==> src/rtl/instruction_fetch.sv <==
// instruction_fetch: MIPS IF stage with PC, loadable instruction memory and IF/ID register.
// Define IF_HALT_DETECT_EN to halt fetch on the all-ones instruction word.
module instruction_fetch #(
    parameter int SIZE      = 32,
    parameter int MEM_DEPTH = 64,
    parameter int SIZE_ADDR = $clog2(MEM_DEPTH)
) (
    input  logic                 clk,
    input  logic                 rst,
    input  logic                 i_stall,
    input  logic                 i_flush,
    input  logic                 i_jump,
    input  logic [SIZE-1:0]      i_jump_addr,
    input  logic                 i_load_en,
    input  logic [SIZE_ADDR-1:0] i_load_addr,
    input  logic [SIZE-1:0]      i_load_data,
    output logic [SIZE-1:0]      o_instruction,
    output logic [SIZE-1:0]      o_pc_plus4,
    output logic [SIZE-1:0]      o_pc,
    output logic                 o_valid,
    output logic                 o_halted
);
    logic [SIZE-1:0] mem [MEM_DEPTH];
    logic [SIZE-1:0] pc, instruction, pc_plus4, fetch_word, next_pc4, jump_target;
    logic            valid, halted, halt_hit;

    assign fetch_word  = mem[pc[SIZE_ADDR+1:2]];
    assign next_pc4    = pc + SIZE'(4);
    assign jump_target = i_jump_addr & ~SIZE'(3);

`ifdef IF_HALT_DETECT_EN
    assign halt_hit = (fetch_word == '1) && !i_flush;
`else
    assign halt_hit = 1'b0;
`endif

    // Memory is not reset so a program loaded before reset survives it.
    always_ff @(posedge clk) begin
        if (!rst && i_load_en)
            mem[i_load_addr] <= i_load_data;
    end

    always_ff @(posedge clk) begin
        if (rst) begin
            pc          <= '0;
            instruction <= '0;
            pc_plus4    <= '0;
            valid       <= 1'b0;
            halted      <= 1'b0;
        end else if (halted) begin
            instruction <= '0;
            pc_plus4    <= '0;
            valid       <= 1'b0;
        end else if (!i_load_en && !i_stall) begin
            // A halt word freezes the PC even if a jump arrives with it.
            pc          <= halt_hit ? pc : (i_jump ? jump_target : next_pc4);
            instruction <= i_flush ? '0 : fetch_word;
            pc_plus4    <= i_flush ? '0 : next_pc4;
            valid       <= !i_flush;
            halted      <= halt_hit;
        end
    end

    assign o_pc          = pc;
    assign o_instruction = instruction;
    assign o_pc_plus4    = pc_plus4;
    assign o_valid       = valid;
    assign o_halted      = halted;
endmodule

==> config.mk <==
export PLATFORM = ihp-sg13g2
export DESIGN_NAME = instruction_fetch
export DESIGN_NICKNAME = d
export VERILOG_FILES = /design/src/rtl/instruction_fetch.sv
export SDC_FILE = /design/constraint.sdc
export NUM_CORES = 2
export LEC_CHECK = 0
export BUFFER_PORTS_ARGS = -buffer_cell sg13g2_buf_2
export CAP_MARGIN = 15
export CORE_ASPECT_RATIO = 2
export CORE_MARGIN = 22
export CORE_UTILIZATION = 60
export DETAILED_ROUTE_END_ITERATION = 6
export HOLD_SLACK_MARGIN = 0.05
export PLACE_DENSITY = 0.8
export SYNTH_ARGS = -nofsm -noshare
export SYNTH_HDL_FRONTEND = slang
export SYNTH_SLANG_ARGS = --single-unit
==> constraint.sdc <==
create_clock -name clk -period 1.6 [get_ports clk]
set_input_delay 0.32 -clock clk [delete_from_list [all_inputs] [get_ports clk]]
set_output_delay 0.32 -clock clk [all_outputs]
set_load 0.05 [all_outputs]
==> summary.md <==
| Metric | Value |
|---|---|
| Syn_area_per_cell | `26.9 um2` |
| #FFs+latches synth | `2148` |
| Global route total overflow | `0` |
| Critical path's most frequent cell | `buf_16` |
| Fmax | `530 MHz` |
| Peak VDD IR | `17.2 mV` |
| Design Area, Final | `0.235 mm2` |
| Most frequent cells in the layout | `2148 x tiehi, 2146 x mux2_1, 2140 x dfrbpq_1` |
| Input/output buffers | `168` |
| Finish-stage setup viols | `50` |
| Drt wl/cell | `45.3 um` |
| Rows | `206` |
| Maxcap violations | `0` |
| Total GRT Usage | `16.2%` |
| # IOs | `174` |
| Die W | `435 um` |
| Placed wire-length estimate | `348000 um` |
| Register area share after synthesis | `57.4%` |
| DRC violations left | `0` |
| Setup ws final | `-0.287 ns` |
| Initial Util | `60.3%` |
| CTS H-Tree Depth | `6` |
| Worst clock skew | `0.0169 ns` |
| Worst-path cell chain | `buf_16 > buf_16 > buf_16 > buf_16 > mux4_1 > nand2b_1 > o21ai_1 > o21ai_1 > buf_8 > nand4_1 > nand2_1` |
| Synth warn | `1` |
| Drt first pass iters | `7` |
| CP startpoint kind | `register` |
| Share of cells above drive strength 1 | `15.5%` |
| Clk buf depth | `4` |
| Die Ht | `826 um` |
| Crit-path max cell delay | `0.51 ns` |
| Most common cell after layout, fill and taps aside | `tiehi` |
| Critical Path RT | `1.91 ns` |
| First-pass GRT wire length | `646000 um` |
| Vias | `71285` |
| RSZ-0062 raised after global routing | `yes` |
| Post-Syn Area | `0.183 mm2` |
| Crit path max fanout | `6` |
| Leak | `6630 nW` |
| Period utilization | `118%` |
| Worst Hold Class | `primary input to register` |
| Detailed Route WL | `470000 um` |
| Die area | `0.359 mm2` |
| Fin crit period | `1.89 ns` |
| Final Max Slew Viols | `0` |
| R2r setup slk | `-0.29 ns` |
| Least-Margin Pin Slew | `0.566 ns` |
| Final #Nets | `10393` |
| Power per cell area | `607 mW/mm2` |
| Slowest-stage cell, CP | `o21ai_1` |
| Initial drt markers | `6510` |
| Largest net degree at the start of global routing | `9` |
| Critical path type | `register to register` |
| Outcome | `finished, violations left` |
| Max-fanout violation count | `1` |
| CTS clock-pin slew for the worst setup and hold paths | `0.02 ns` |
| Crit. End Element | `register` |
| FF+latch area | `0.105 mm2` |
| Initial antenna violation count | `5` |
| TritonCTS clock tree | `built` |
| GPL Wtd Cong | `0.548` |
| Fillers | `10058` |
| Core area | `0.304 mm2` |
| Placed instance area | `0.213 mm2` |
| Tap Count | `0` |
| Total Power | `143 mW` |
| Failing checks | `fanout limit, setup timing` |
| CTS Buf Count | `342` |
| Post-Synthesis Cells | `6823` |
| Post-DR vias/cell | `6.87` |
| Synthesis-to-finish area growth | `28.1%` |
| Final Hold Viols | `0` |
| ANT nets after route | `0` |
| Vias in the first global route | `69171` |
| Synth cell types | `35` |
| Multi-input logic area | `0.0685 mm2` |
| Hold slack final | `0.193 ns` |
| Clock sink count | `2148` |
| Root Driver | `buf_16` |
| Clock latency at the later pin of the worst-skew pair | `0.43 ns` |
| Arr. time, crit path | `2.19 ns` |
| Max-slew headroom | `77.4%` |
==> state kept, by name, indices dropped and copies added, names as in the netlist, named ones only <==
name / cells
mem: 2048
o_instruction: 32
o_pc_plus4: 31
o_valid: 1
o_pc: 30
==> per-layer routing <==
layer | track usage, % | up-vias | wire, um
Metal2 | 44.1 | 35191 | 254000
Metal3 | 20.2 | 3947 | 166000
Metal4 | 3.25 | 44 | 49800
Metal1 | - | 32103 | -
Metal5 | 0.0330 | - | 487
==> logic make-up (layout without fill, tap and decap cells) <==
kind of cell / count (synthesis) / after routing / share of synthesized area, %
xor gates and xnor gates: 29 / 29 / 0.230
muxes: 2632 / 2632 / 31.2
DFF: 2148 / 2148 / 57.4
and+or+nand+nor: 664 / 664 / 3.16
AOI/OAI and AO/OA: 473 / 473 / 2.66
buffers and inverters: 875 / 2270 / 5.36
other: 2 / 2157 / 0.00791
==> final timing paths <==
kind                   start           endpoint  cells after the start
max                 register  o_instruction[10]                     11
min          i_load_data[29]        mem[61][29]                      2
max reg2reg         register  o_instruction[10]                     11
min reg2reg   o_pc_plus4[31]     o_pc_plus4[31]                      2
==> layout make-up <==
class                      count  share of cell area, %
antenna                        6                 0.0139
sequential                  2148                   44.8
timing repair buffer        1851                   11.7
multi-input combinational   3798                   29.2
inverter                      25                 0.0579
clock inverter                 1                0.00463
clock buffer                 393                   7.59
tie                         2151                   6.65
==> where the power goes <==
group          switching (mW)  total, mW  internal, mW
Combinational            4.27       9.34          5.07
Sequential               1.66       80.1          78.4
Clock                    17.4       53.1          35.7
==> synth_stat cells (all sizes together) <==
cell type | count | area (um2)
tiehi | 1 | 7.26
nor3 | 34 | 337
mux4 | 475 | 18100
nand4 | 36 | 392
o21ai | 182 | 1650
xor2 | 13 | 189
mux2 | 2157 | 39100
and4 | 7 | 102
a221oi | 55 | 798
nand3 | 64 | 581
nor2 | 158 | 1150
nand2 | 113 | 824
and3 | 5 | 63.5
nand3b | 5 | 63.5
a22oi | 138 | 1500
tielo | 1 | 7.26
a21oi | 86 | 780
xnor2 | 16 | 232
dfrbpq | 2148 | 105000
inv | 25 | 136
or2 | 11 | 99.8
nor4 | 10 | 142
buf | 850 | 9690
and2 | 39 | 354
or3 | 3 | 38.1
or4 | 4 | 58.1
nand2b | 146 | 1320
nor2b | 29 | 263
a21o | 12 | 152
==> worst max-delay path: cells and delay by family (launching register included) <==
family                 cells  cell delay [ns]
multiplexers               1             0.11
AND/OR/NAND/NOR            3             0.26
AO/OA/AOI/OAI              2             0.67
flip-flops                 1             0.19
buffers and inverters      5             0.51
==> per-stage QoR <==
stage	utilization [%]	setup WS, ns	TNS (ns)	cells
after floorplan	-	0.00766	0	8972
after global placement	70.1	-0.526	-332.41	9861
after detailed placement	70.1	-0.591	-391.62	9865
after CTS	76.6	-0.280	-4.03	10304
after global routing	77.2	-0.369	-7.14	10367
final	77.2	-0.287	-4.35	10373
==> timing repair <==
item,CTS,global route
hold endpoints to repair,19,0
setup buffers,33,69
gates resized for setup,190,146
hold buffers,13,0
endpoints found under the setup margin,32,44
pin swaps,61,74
No activity file was read; power rests on OpenSTA's default activity.
